<file path="config.mk">
export PLATFORM = asap7
export DESIGN_NAME = pipe_wb_delay_chain
export DESIGN_NICKNAME = d
export VERILOG_FILES = /design/src/rtl/pipe_wb_delay_chain_pkg.sv /design/src/rtl/pipe_wb_delay_chain_stage.sv /design/src/rtl/pipe_wb_delay_chain.sv
export SDC_FILE = /design/constraint.sdc
export NUM_CORES = 1
export LEC_CHECK = 0
export ABC_AREA = 1
export BUFFER_PORTS_ARGS = -buffer_cell BUFx4_ASAP7_75t_R
export CORE_MARGIN = 1
export CORE_UTILIZATION = 42
export CORNER = WC
export DETAILED_ROUTE_END_ITERATION = 16
export GPL_TIMING_DRIVEN = 0
export MAX_ROUTING_LAYER = M5
export PLACE_DENSITY = 0.67
export SETUP_SLACK_MARGIN = 40.0
export SKIP_LAST_GASP = 1
export SYNTH_ARGS = -nofsm -noshare
export SYNTH_HDL_FRONTEND = slang
export SYNTH_HIERARCHICAL = 1
export SYNTH_MINIMUM_KEEP_SIZE = 0
export SYNTH_SLANG_ARGS = --single-unit
</file>
<file path="constraint.sdc">
# times in ps, capacitances in fF
create_clock -name clk -period 710 [get_ports clk]
set_clock_uncertainty 15 [all_clocks]
set_input_delay 142 -clock clk [delete_from_list [all_inputs] [get_ports clk]]
set_output_delay 142 -clock clk [all_outputs]
set_load 2 [all_outputs]
</file>
<file path="src/rtl/pipe_wb_delay_chain_pkg.sv">
// Shared definitions for the writeback delay chain: default widths, entry
// layout width, and the forwarding-lookup result type.
package pipe_wb_delay_chain_pkg;

  // Default payload and register-address widths of the datapath.
  localparam int WB_DSIZE = 16;
  localparam int WB_ASIZE = 4;

  // Entry layout, MSB first: {valid, wen, is_load, rdy, waddr, data}.
  localparam int WB_FLAG_W = 4;

  // Width of one packed chain entry for a given payload/address width.
  function automatic int wb_entry_width(input int dsize, input int asize);
    return WB_FLAG_W + asize + dsize;
  endfunction

  // Outcome of a forwarding query against the chain.
  typedef enum logic [1:0] {
    FWD_NONE   = 2'd0,
    FWD_HIT    = 2'd1,
    FWD_HAZARD = 2'd2
  } fwd_result_e;

endpackage

</file>
<file path="src/rtl/pipe_wb_delay_chain_stage.sv">
// One register stage of the writeback chain. Holds on stall, clears on kill,
// and optionally replaces a pending load's payload with memory read data.
module pipe_wb_stage
  import pipe_wb_delay_chain_pkg::*;
#(
  parameter  int DSIZE = WB_DSIZE,
  parameter  int ASIZE = WB_ASIZE,
  localparam int EW    = wb_entry_width(DSIZE, ASIZE)
) (
  input  logic             clk,
  input  logic             rst,
  input  logic             stall,
  input  logic             kill,
  input  logic             merge_en,
  input  logic [DSIZE-1:0] mem_rdata,
  input  logic [EW-1:0]    d_entry,
  output logic [EW-1:0]    q_entry
);

  typedef struct packed {
    logic             valid;
    logic             wen;
    logic             is_load;
    logic             rdy;
    logic [ASIZE-1:0] waddr;
    logic [DSIZE-1:0] data;
  } entry_t;

  entry_t d;
  entry_t d_next;
  entry_t q;

  assign d = d_entry;

  // Merge memory data into a not-yet-ready load as it enters this stage.
  always_comb begin
    // NOTE: default assignment first so every path drives d_next; no latch.
    d_next = d;
    if (merge_en && d.valid && d.is_load && !d.rdy) begin
      d_next.data = mem_rdata;
      d_next.rdy  = 1'b1;
    end
  end

  // Stage register: reset/kill clear the entry, stall holds it.
  always_ff @(posedge clk) begin
    // NOTE: non-blocking so every stage samples its neighbour's old value.
    if (rst) begin
      q <= '0;
    end else if (kill) begin
      q <= '0;
    end else if (!stall) begin
      q <= d_next;
    end
  end

  assign q_entry = q;

endmodule

</file>
<file path="src/rtl/pipe_wb_delay_chain.sv">
// Writeback delay line between EXE_MEM and MEM_WB: DEPTH valid-tagged stages
// with stall, partial flush, load-data merge, forwarding and hazard lookup.
module pipe_wb_delay_chain
  import pipe_wb_delay_chain_pkg::*;
#(
  parameter  int DSIZE       = WB_DSIZE,
  parameter  int ASIZE       = WB_ASIZE,
  parameter  int DEPTH       = 3,
  parameter  int LOAD_STAGE  = 1,
  parameter  int FLUSH_DEPTH = 1,
  parameter  bit ZERO_REG    = 1'b0,
  localparam int OW          = $clog2(DEPTH + 1)
) (
  input  logic             clk,
  input  logic             rst,
  input  logic             in_valid,
  input  logic [DSIZE-1:0] in_data,
  input  logic [ASIZE-1:0] in_waddr,
  input  logic             in_wen,
  input  logic             in_is_load,
  input  logic [DSIZE-1:0] mem_rdata,
  input  logic             stall,
  input  logic             flush,
  input  logic [ASIZE-1:0] raddr1,
  input  logic [ASIZE-1:0] raddr2,
  output logic             fwd_hit1,
  output logic             fwd_hit2,
  output logic [DSIZE-1:0] fwd_data1,
  output logic [DSIZE-1:0] fwd_data2,
  output logic             hazard,
  output logic             out_valid,
  output logic [DSIZE-1:0] out_data,
  output logic [ASIZE-1:0] out_waddr,
  output logic             out_wen,
  output logic [OW-1:0]    occupancy
);

  typedef struct packed {
    logic             valid;
    logic             wen;
    logic             is_load;
    logic             rdy;
    logic [ASIZE-1:0] waddr;
    logic [DSIZE-1:0] data;
  } entry_t;

  typedef struct packed {
    fwd_result_e      kind;
    logic [DSIZE-1:0] data;
  } fwd_t;

  entry_t                in_entry;
  entry_t [DEPTH-1:0]    stage_d;
  entry_t [DEPTH-1:0]    stage_q;
  fwd_t                  fwd1;
  fwd_t                  fwd2;

  // New entry; a flushing cycle never captures the incoming instruction.
  always_comb begin
    in_entry         = '0;
    in_entry.valid   = in_valid & ~flush;
    in_entry.wen     = in_wen;
    in_entry.is_load = in_is_load;
    in_entry.rdy     = ~in_is_load;
    in_entry.waddr   = in_waddr;
    in_entry.data    = in_data;
  end

  // Shift path: stage 0 takes the input, every other stage its younger neighbour.
  always_comb begin
    stage_d[0] = in_entry;
    for (int i = 1; i < DEPTH; i++) begin
      stage_d[i] = stage_q[i-1];
    end
  end

  for (genvar i = 0; i < DEPTH; i++) begin : g_stage
    localparam bit FLUSHABLE = (i < FLUSH_DEPTH);
    localparam bit MERGE     = (i == LOAD_STAGE);

    pipe_wb_stage #(
      .DSIZE (DSIZE),
      .ASIZE (ASIZE)
    ) u_stage (
      .clk       (clk),
      .rst       (rst),
      .stall     (stall),
      .kill      (flush & FLUSHABLE),
      .merge_en  (MERGE),
      .mem_rdata (mem_rdata),
      .d_entry   (stage_d[i]),
      .q_entry   (stage_q[i])
    );
  end

  // Youngest matching writer wins; an unready winner blocks older stages.
  function automatic fwd_t fwd_lookup(input logic [ASIZE-1:0] raddr,
                                      input entry_t [DEPTH-1:0] st);
    fwd_t r;
    logic done;
    r    = '{kind: FWD_NONE, data: '0};
    done = 1'b0;
    for (int i = 0; i < DEPTH; i++) begin
      if (!done && st[i].valid && st[i].wen && st[i].waddr == raddr) begin
        done = 1'b1;
        if (st[i].rdy) begin
          r.kind = FWD_HIT;
          r.data = st[i].data;
        end else begin
          r.kind = FWD_HAZARD;
        end
      end
    end
    if (ZERO_REG && raddr == '0) begin
      r = '{kind: FWD_NONE, data: '0};
    end
    return r;
  endfunction

  // Forwarding queries for both register-read ports.
  always_comb begin
    fwd1 = fwd_lookup(raddr1, stage_q);
    fwd2 = fwd_lookup(raddr2, stage_q);
  end

  assign fwd_hit1  = (fwd1.kind == FWD_HIT);
  assign fwd_hit2  = (fwd2.kind == FWD_HIT);
  assign fwd_data1 = fwd_hit1 ? fwd1.data : '0;
  assign fwd_data2 = fwd_hit2 ? fwd2.data : '0;
  assign hazard    = (fwd1.kind == FWD_HAZARD) | (fwd2.kind == FWD_HAZARD);

  // Number of live entries in the chain.
  always_comb begin
    occupancy = '0;
    for (int i = 0; i < DEPTH; i++) begin
      occupancy = occupancy + OW'(stage_q[i].valid);
    end
  end

  // Oldest stage drives the regfile; the commit is dropped on stall or reset.
  assign out_valid = stage_q[DEPTH-1].valid;
  assign out_data  = stage_q[DEPTH-1].data;
  assign out_waddr = stage_q[DEPTH-1].waddr;
  assign out_wen   = stage_q[DEPTH-1].valid & stage_q[DEPTH-1].wen & ~stall & ~rst;

endmodule
</file>
## Word level (Yosys, flattened, before mapping)

Index checks and enable logic that the tools add are counted.

- Mux-type cells: 22
- Eq/ne operators: 10
- Bitwise gates (word level): 9
- Reductions and logical operators: 23
- Add/subtract/negate cells: 2

Operators by type and width:

| cell | count |
|---|---|
| $mux 16 | 8 |
| $mux 18 | 6 |
| $eq 4x4->1 | 6 |
| $logic_and 1x1->1 | 17 |
| $mux 2 | 3 |
| $logic_not 1->1 | 5 |
| $mux 1 | 5 |
| $and 1x1->1 | 4 |
| $eq 2x1->1 const B | 2 |
| $eq 2x2->1 const B | 2 |
| $not 1->1 | 4 |
| $add 1x1->2 | 1 |
| $add 2x1->2 | 1 |
| $reduce_or 2->1 | 1 |
| $or 1x1->1 | 1 |

- Output and inout port bits: 59
- Register bits after elaboration: 70

## Logic depth before layout (Yosys ltp)

Gate-level depths: netlist (run 1).

- Depth after elaboration: 15
- Mapped depth: 10

## Hierarchy

Netlist (run 1), hierarchy kept.

Modules (own cells, without submodules):

| module | times used | cells each | area each (µm²) |
|---|---|---|---|
| pipe_wb_stage | 3 | 151 | 18.925 |
| pipe_wb_delay_chain | 1 | 243 | 25.982 |

## Worst setup path after synthesis (run 1)

No wires, ideal clock.

- Path kind: in2out
- Start point: input port raddr1[0]
- End point: output port fwd_data1[10]
- Arrival time: 403.6 ps
- Stages on the path: 7
- Setup slack: 149.4 ps
- Path through: XNOR2x2 > NAND3x2 > NOR2x2 > NOR3x2 > NAND2x2 > BUFx12f > OAI21x1

- Longest elaborated chain between the ends: 15

RTL lines:

| what | RTL line | RTL |
|---|---|---|
| start: declaration | pipe_wb_delay_chain.sv:24 | `input logic [ASIZE-1:0] raddr1,` |
| $eq 4x4->1 | pipe_wb_delay_chain.sv:104 | `if (!done && st[i].valid && st[i].wen && st[i].waddr == raddr) begin` |
| $logic_and 1x1->1 | pipe_wb_delay_chain.sv:104 |  |
| $mux 1 | pipe_wb_delay_chain.sv:104 |  |
| $logic_not 1->1 | pipe_wb_delay_chain.sv:104 |  |
| $logic_and 1x1->1 (3 in series) | pipe_wb_delay_chain.sv:104 |  |
| $mux 1 | pipe_wb_delay_chain.sv:104 |  |
| $logic_not 1->1 | pipe_wb_delay_chain.sv:104 |  |
| $logic_and 1x1->1 (3 in series) | pipe_wb_delay_chain.sv:104 |  |
| $mux 18 (*) | pipe_wb_delay_chain.sv:104 |  |
| $eq 2x1->1 | pipe_wb_delay_chain.sv:126 | `assign fwd_hit1 = (fwd1.kind == FWD_HIT);` |
| $mux 16 (*) | pipe_wb_delay_chain.sv:128 | `assign fwd_data1 = fwd_hit1 ? fwd1.data : '0;` |
| end: declaration | pipe_wb_delay_chain.sv:28 | `output logic [DSIZE-1:0] fwd_data1,` |

Mark *: on every way between the ends. The rest lies on a longest branch, timed or not.

## Final worst setup path (run 1)

- Start point: register g_stage[0].u_stage.q (netlist bit g_stage[0].u_stage/q_entry[16])
- End point: output port fwd_data1[5]

- Longest elaborated chain between the ends: 15

RTL lines:

| what | RTL line | RTL |
|---|---|---|
| start: declaration | pipe_wb_delay_chain_stage.sv:31 | `entry_t q;` |
| start signal: assignment | pipe_wb_delay_chain_stage.sv:53 | `q <= d_next;` |
| $eq 4x4->1 (*) | pipe_wb_delay_chain.sv:104 |  |
| $logic_and 1x1->1 (*) | pipe_wb_delay_chain.sv:104 |  |
| $mux 1 | pipe_wb_delay_chain.sv:104 |  |
| $logic_not 1->1 | pipe_wb_delay_chain.sv:104 |  |
| $logic_and 1x1->1 (3 in series) | pipe_wb_delay_chain.sv:104 |  |
| $mux 1 | pipe_wb_delay_chain.sv:104 |  |
| $logic_not 1->1 | pipe_wb_delay_chain.sv:104 |  |
| $logic_and 1x1->1 (3 in series) | pipe_wb_delay_chain.sv:104 |  |
| $mux 18 (*) | pipe_wb_delay_chain.sv:104 |  |
| $eq 2x1->1 | pipe_wb_delay_chain.sv:126 |  |
| $mux 16 (*) | pipe_wb_delay_chain.sv:128 |  |

Marked as above.

==> results of run 1 <==
==> critical path, delay by kind of cell, from the launching register on <==
kind / cells / cell delay, ps
buffers and inverters: 3 / 118
AND/OR/NAND/NOR: 3 / 105
flip-flops: 1 / 91
XOR/XNOR: 1 / 65
AO/OA/AOI/OAI: 2 / 44
==> layer usage <==
| layer | global-route usage [%] | routed length, um | up-vias |
|---|---|---|---|
| M1 | - | - | 2525 |
| M2 | 21.96 | 793 | 3300 |
| M3 | 17.47 | 906 | 299 |
| M4 | 1.815 | 131 | 74 |
| M5 | 2.810 | 80 | 0 |
| M6 | - | 0 | 0 |
| M7 | - | 0 | - |
==> power groups by stage <==
stage                     clock network (mW)  registers, mW  logic [mW]
after floorplan                            0          0.102      0.0349
after global placement                     0          0.103      0.0488
after detailed placement                   0          0.103      0.0495
after CTS                             0.0616         0.0992      0.0508
after global routing                  0.0644         0.0993      0.0533
final                                 0.0611         0.0992      0.0508
==> timing repair <==
item,4_1_cts,5_1_grt
gates resized for setup,46,44
gates cloned,2,2
endpoints found under the hold margin,0,0
pin swaps,13,8
endpoints found under the setup margin,35,35
setup buffers,23,6
==> metrics by stage <==
stage | setup WS (ps) | utilization (%) | instances | hold WS (ps)
after floorplan | 149.4 | - | 694 | 79.67
after global routing | 15.50 | 53.58 | 954 | 61.89
after CTS | 36.63 | 52.61 | 946 | 65.66
after detailed placement | 37.86 | 50.24 | 905 | 82.90
final | 36.02 | 53.58 | 954 | 67.91
after global placement | 42.44 | 50.24 | 905 | 82.75
==> path summary, 6_finish.rpt <==
| check | from | to |
|---|---|---|
| setup reg to reg | g_stage[0].u_stage/q_entry[20]$_SDFFE_PP0N_ | g_stage[1].u_stage/q_entry[4]$_SDFFE_PP0N_ |
| hold / removal | in_data[10] | g_stage[0].u_stage/q_entry[10]$_SDFFE_PP0N_ |
| setup / recovery | g_stage[0].u_stage/q_entry[16]$_SDFFE_PP0N_ | fwd_data1[5] |
| hold reg to reg | g_stage[2].u_stage/q_entry[7]$_SDFFE_PP0N_ | g_stage[2].u_stage/q_entry[7]$_SDFFE_PP0N_ |
==> layout make-up <==
cell class | instances | area [sq um]
clock inverter | 5 | 0.3645
tap | 102 | 2.974
inverter | 115 | 5.380
tie | 5 | 0.2187
timing repair buffer | 142 | 15.22
buffer | 54 | 5.322
clock buffer | 11 | 1.239
fill | 1040 | 89.05
sequential | 71 | 20.70
multi-input combinational | 449 | 51.37
==> metrics.yaml, run 1 <==
status: "finished clean"
mostFrequentLayoutCells: "135 x AOI21x1, 94 x BUFx4, 91 x INVx1, 82 x OAI21x1, 71 x DFFHQNx1"
gp_congestion: 0.6618
critical_path.cell_chain: "INVx2 -> XNOR2x2 -> NAND3x2 -> NOR2x2 -> BUFx6f -> AND2x2 -> AOI21x1 -> OAI21x1 -> BUFx4"
power_frac_clock_pct: 29.0
drc_errors: 0
placed_area_sq_um: 96.37
syn_area_sq_um: 82.14
min_path_type: "primary input to flip-flop"
syn_avg_cell_area_sq_um: 0.1189
largest_register_ffs: 71
wl_per_cell_um: 2.003
cts_sinks: 71
r2r_slack_ps: 306
clkSlewWorstSetupHoldPaths_ps: 39
fin_total_pwr_uw: 211.1
htreeDepth: 3
cpPeakStageDelay_ps: 91
fin_crit_ps: 674.0
worst-slew-pin-transition_ps: 127.0
vias_per_cell: 6.497
top_level_ports: 110
fmax_mhz: 1484
layout_commonest_cell: "AOI21x1"
setup_tns_ps: 0
maxCapViolCount: 0
p_sw_uw: 64.47
grt_pass1_vias: 6049
drt_wl_total_um: 1911
hold_path_depth: 3
irDropWorstVdd_mv: 0.7427
setup_viol: 0
cellLeakagePower_nw: 1549
cts_max_path_buffers: 2
final_antenna_net_count: 0
path_class: "flip-flop to output port"
final-max-slew-violation-count: 0
cp-end-kind: "output port"
hold_viol: 0
p_seq_share_pct: 47.0
port_buffers: 109
core-area_sq_um: 191.8
pwr-share-comb_pct: 24.1
via_count: 6198
insertedDiodeCount: 0
initial_core_util_pct: 42.82
dr.pass1.iters: 3
hpwl_um: 1600
rsz0062_at_grt: "true"
slowest_stage: "DFFHQNx1"
final_cell_area_sq_um: 102.8
core.rowCount: 51
cts_root_buf: "BUFx4"
cp-start-kind: "flip-flop"
die_w_um: 15.99
synthCells: 691
ys_warn_count: 35
grt_max_degree: 13
final_nets: 899
power.density_nw_per_um2: 2054
cts_made_buffers: 9
path_max_fanout: 10
insertion_delay_ps: 92
track_usage_pct: 11.76
cts_tree: "done"
hold_buffers: 0
rr_worst_depth: 7
required_ps: 553
area_delta_synth_final_pct: 25.13
layout-drive-gt1-share_pct: 41.90
cp.arrival_ps: 517
relSlewSlack_pct: 60.30
grt_pass1_wl_um: 3038
grt_overflow: 0
internal-power_uw: 145.1
die_area_sq_um: 255.5
die_y_um: 15.99
first_iter_violations: 41
p_sw_share_pct: 30.54
finalCritPeriodShare_pct: 94.93
Note: power is estimated with default switching activity, not from simulation.
==> inputs of run 2 (changes only) <==
CORE_UTILIZATION = 55   (was 42)
PLACE_DENSITY = 0.82   (was 0.67)
RECOVER_POWER = 25   (was not set)
==> run 2 against run 1 <==
  * Via count up 3.1%
  * Hold slack better by 2.8 ps
  * Sequential cell count unchanged
  * Core utilization is 17 points higher
  * Global-route usage is 3.0 points higher
  * Non-clock buffer count up 8
  * Cell count fell by 0.73%
  * Die area is 21% lower
  * Combinational power hardly changed
  * Critical path depth unchanged
  * Register-to-register slack gained 9 ps
  * Critical endpoint is now fwd_data1[13]
==> metrics.yaml, run 2 (same netlist as run 1, synthesis figures left out) <==
status: "finished clean"
die_area_sq_um: 202.2  # -21%
worst-slew-pin-transition_ps: 115.3  # -11.79 ps
vias_per_cell: 6.749  # +3.9%
final_nets: 907  # +0.89%
cp-start-kind: "flip-flop"
critPathTopFamily: "buffers and inverters"
dr.pass1.iters: 3  # unchanged
via_count: 6391  # +3.1%
initial_core_util_pct: 56.91  # +14 points
track_usage_pct: 14.80  # +3.0 points
min_path_type: "primary input to flip-flop"
finalCritPeriodShare_pct: 94.63  # -0.30 points
port_buffers: 109  # unchanged
fin_cells: 947  # -0.73%
cts_root_buf: "BUFx4"
hold_viol: 0  # unchanged
grt_max_degree: 11  # -2
mostFrequentLayoutCells: "135 x AOI21x1, 96 x BUFx4, 91 x INVx1, 82 x OAI21x1"
required_ps: 553  # about the same
clkSlewWorstSetupHoldPaths_ps: 34  # -5 ps
dp_cells: 891  # -1.5%
htreeDepth: 3  # unchanged
gp_congestion: 0.6068  # -8.3%
largest_register_ffs: 71  # unchanged
cts_tree: "done"
cp-end-kind: "output port"
crit_buf_inv: 3  # unchanged
cts_made_buffers: 9  # unchanged
insertedDiodeCount: 0  # unchanged
cp.arrival_ps: 515  # -2 ps
setup_viol: 0  # unchanged
final-max-slew-violation-count: 0  # unchanged
slowest_stage: "DFFHQNx1"
die_y_um: 14.22  # -11%
cts_sinks: 71  # unchanged
layout-drive-gt1-share_pct: 42.37  # +0.47 points
path_class: "flip-flop to output port"
maxCapViolCount: 0  # unchanged
irDropWorstVdd_mv: 0.8945  # +20%
hpwl_um: 1521  # -4.9%
path_max_fanout: 10  # unchanged
rsz0062_at_grt: "true"
insertion_delay_ps: 91  # -2 ps
grt_pass1_wl_um: 2937  # -3.3%
grt_overflow: 0  # unchanged
core.rowCount: 44  # -14%
cpPeakStageDelay_ps: 90  # about the same
final_antenna_net_count: 0  # unchanged
drc_errors: 0  # unchanged
fillers: 733  # -30%
layout_commonest_cell: "AOI21x1"
critical_path.cell_chain: "INVx2 -> XNOR2x2 -> NAND3x2 -> NOR2x2 -> BUFx6f -> AND2x2 -> AOI21x1 -> OAI21x1 -> BUFx4"
cts_max_path_buffers: 2  # unchanged
cellLeakagePower_nw: 1540  # -0.60%
setup_tns_ps: 0  # unchanged
wl_per_cell_um: 1.929  # -3.7%
first_iter_violations: 111  # +170%
die_w_um: 14.22  # -11%
relSlewSlack_pct: 63.98  # +3.7 points
top_level_ports: 110  # unchanged
fmax_mhz: 1488  # +0.32%
power.density_nw_per_um2: 2047  # -0.34%
core-area_sq_um: 144.3  # -25%
drt_wl_total_um: 1827  # -4.4%
hold_slack_ps: 70.67  # +2.754 ps
fin_crit_ps: 671.9  # -2.120 ps
area_delta_synth_final_pct: 24.60
grt_pass1_vias: 6207  # +2.6%
## run 2: changes by cell type in the layout (fill, tap and decap cells not counted), moves of 2 or more
cell,before,now
BUFx4f,5,2
BUFx2,54,71
BUFx4,94,96
INVx3,5,0
BUFx6f,35,32
AND2x2,47,50
BUFx5,3,1
AND2x4,4,1
## run 2: final cells by class
type                    count  area (sq um)  area share [%]
flip-flops and latches     71         20.70           20.23
clock buffers              15         1.531           1.496
plain buffers              54         5.190           5.071
inverters                 115         5.380           5.256
multi-input cells         449         51.19           50.01
well taps                  88         2.566           2.507
tie cells                   5        0.2187          0.2137
repair buffers            150         15.57           15.21
## run 2: worst min-delay path: stages
cell	delay (ps)
BUFx4	34
OAI21x1	12
AOI21x1	12
## run 2: power by group
group | switching [mW] | internal, mW
clock network | 0.0306 | 0.0287
logic | 0.0280 | 0.0215
registers | 0.00209 | 0.0971
## run 2: final timing paths
| path | startpoint | end | slack (ps) | cells after the start |
|---|---|---|---|---|
| worst max-delay path | g_stage[0].u_stage/q_entry[16]$_SDFFE_PP0N_ | fwd_data1[13] | 38 | 9 |
| worst min-delay path | in_data[4] | g_stage[0].u_stage/q_entry[4]$_SDFFE_PP0N_ | 71 | 3 |
| worst min register to register | g_stage[0].u_stage/q_entry[15]$_SDFFE_PP0N_ | g_stage[1].u_stage/q_entry[15]$_SDFFE_PP0N_ | 82 | 3 |
| worst max register to register | g_stage[0].u_stage/q_entry[20]$_SDFFE_PP0N_ | g_stage[1].u_stage/q_entry[6]$_SDFFE_PP0N_ | 316 | 7 |
## run 2: per-stage QoR
stage | power [mW] | worst slack (ps) | cell area (sq um) | util [%]
after floorplan | 0.1374 | 149.4 | 82.27 | -
after global placement | 0.1511 | 42.55 | 95.97 | 66.48
after detailed placement | 0.1520 | 40.30 | 95.97 | 66.48
after CTS | 0.2091 | 36.75 | 100.3 | 69.52
after global routing | 0.2150 | 19.45 | 102.4 | 70.91
final | 0.2095 | 38.14 | 102.4 | 70.91
## run 2: timing repair
action                                  CTS  global route
endpoints found under the setup margin   35            35
setup buffers                            25            12
resized for setup                        35            48
hold buffers                              0             0
cloned                                    2             2
pin swaps                                10            18
## run 2: routing by layer
metal	wire (um)	track usage [%]	vias to the layer above	part of all wire [%]
M7	0	-	-	0
M6	0	-	0	0
M5	80	3.807	0	4.4
M4	195	2.446	78	11
M3	874	22.05	383	48
M2	677	27.15	3390	37
M1	-	-	2540	-
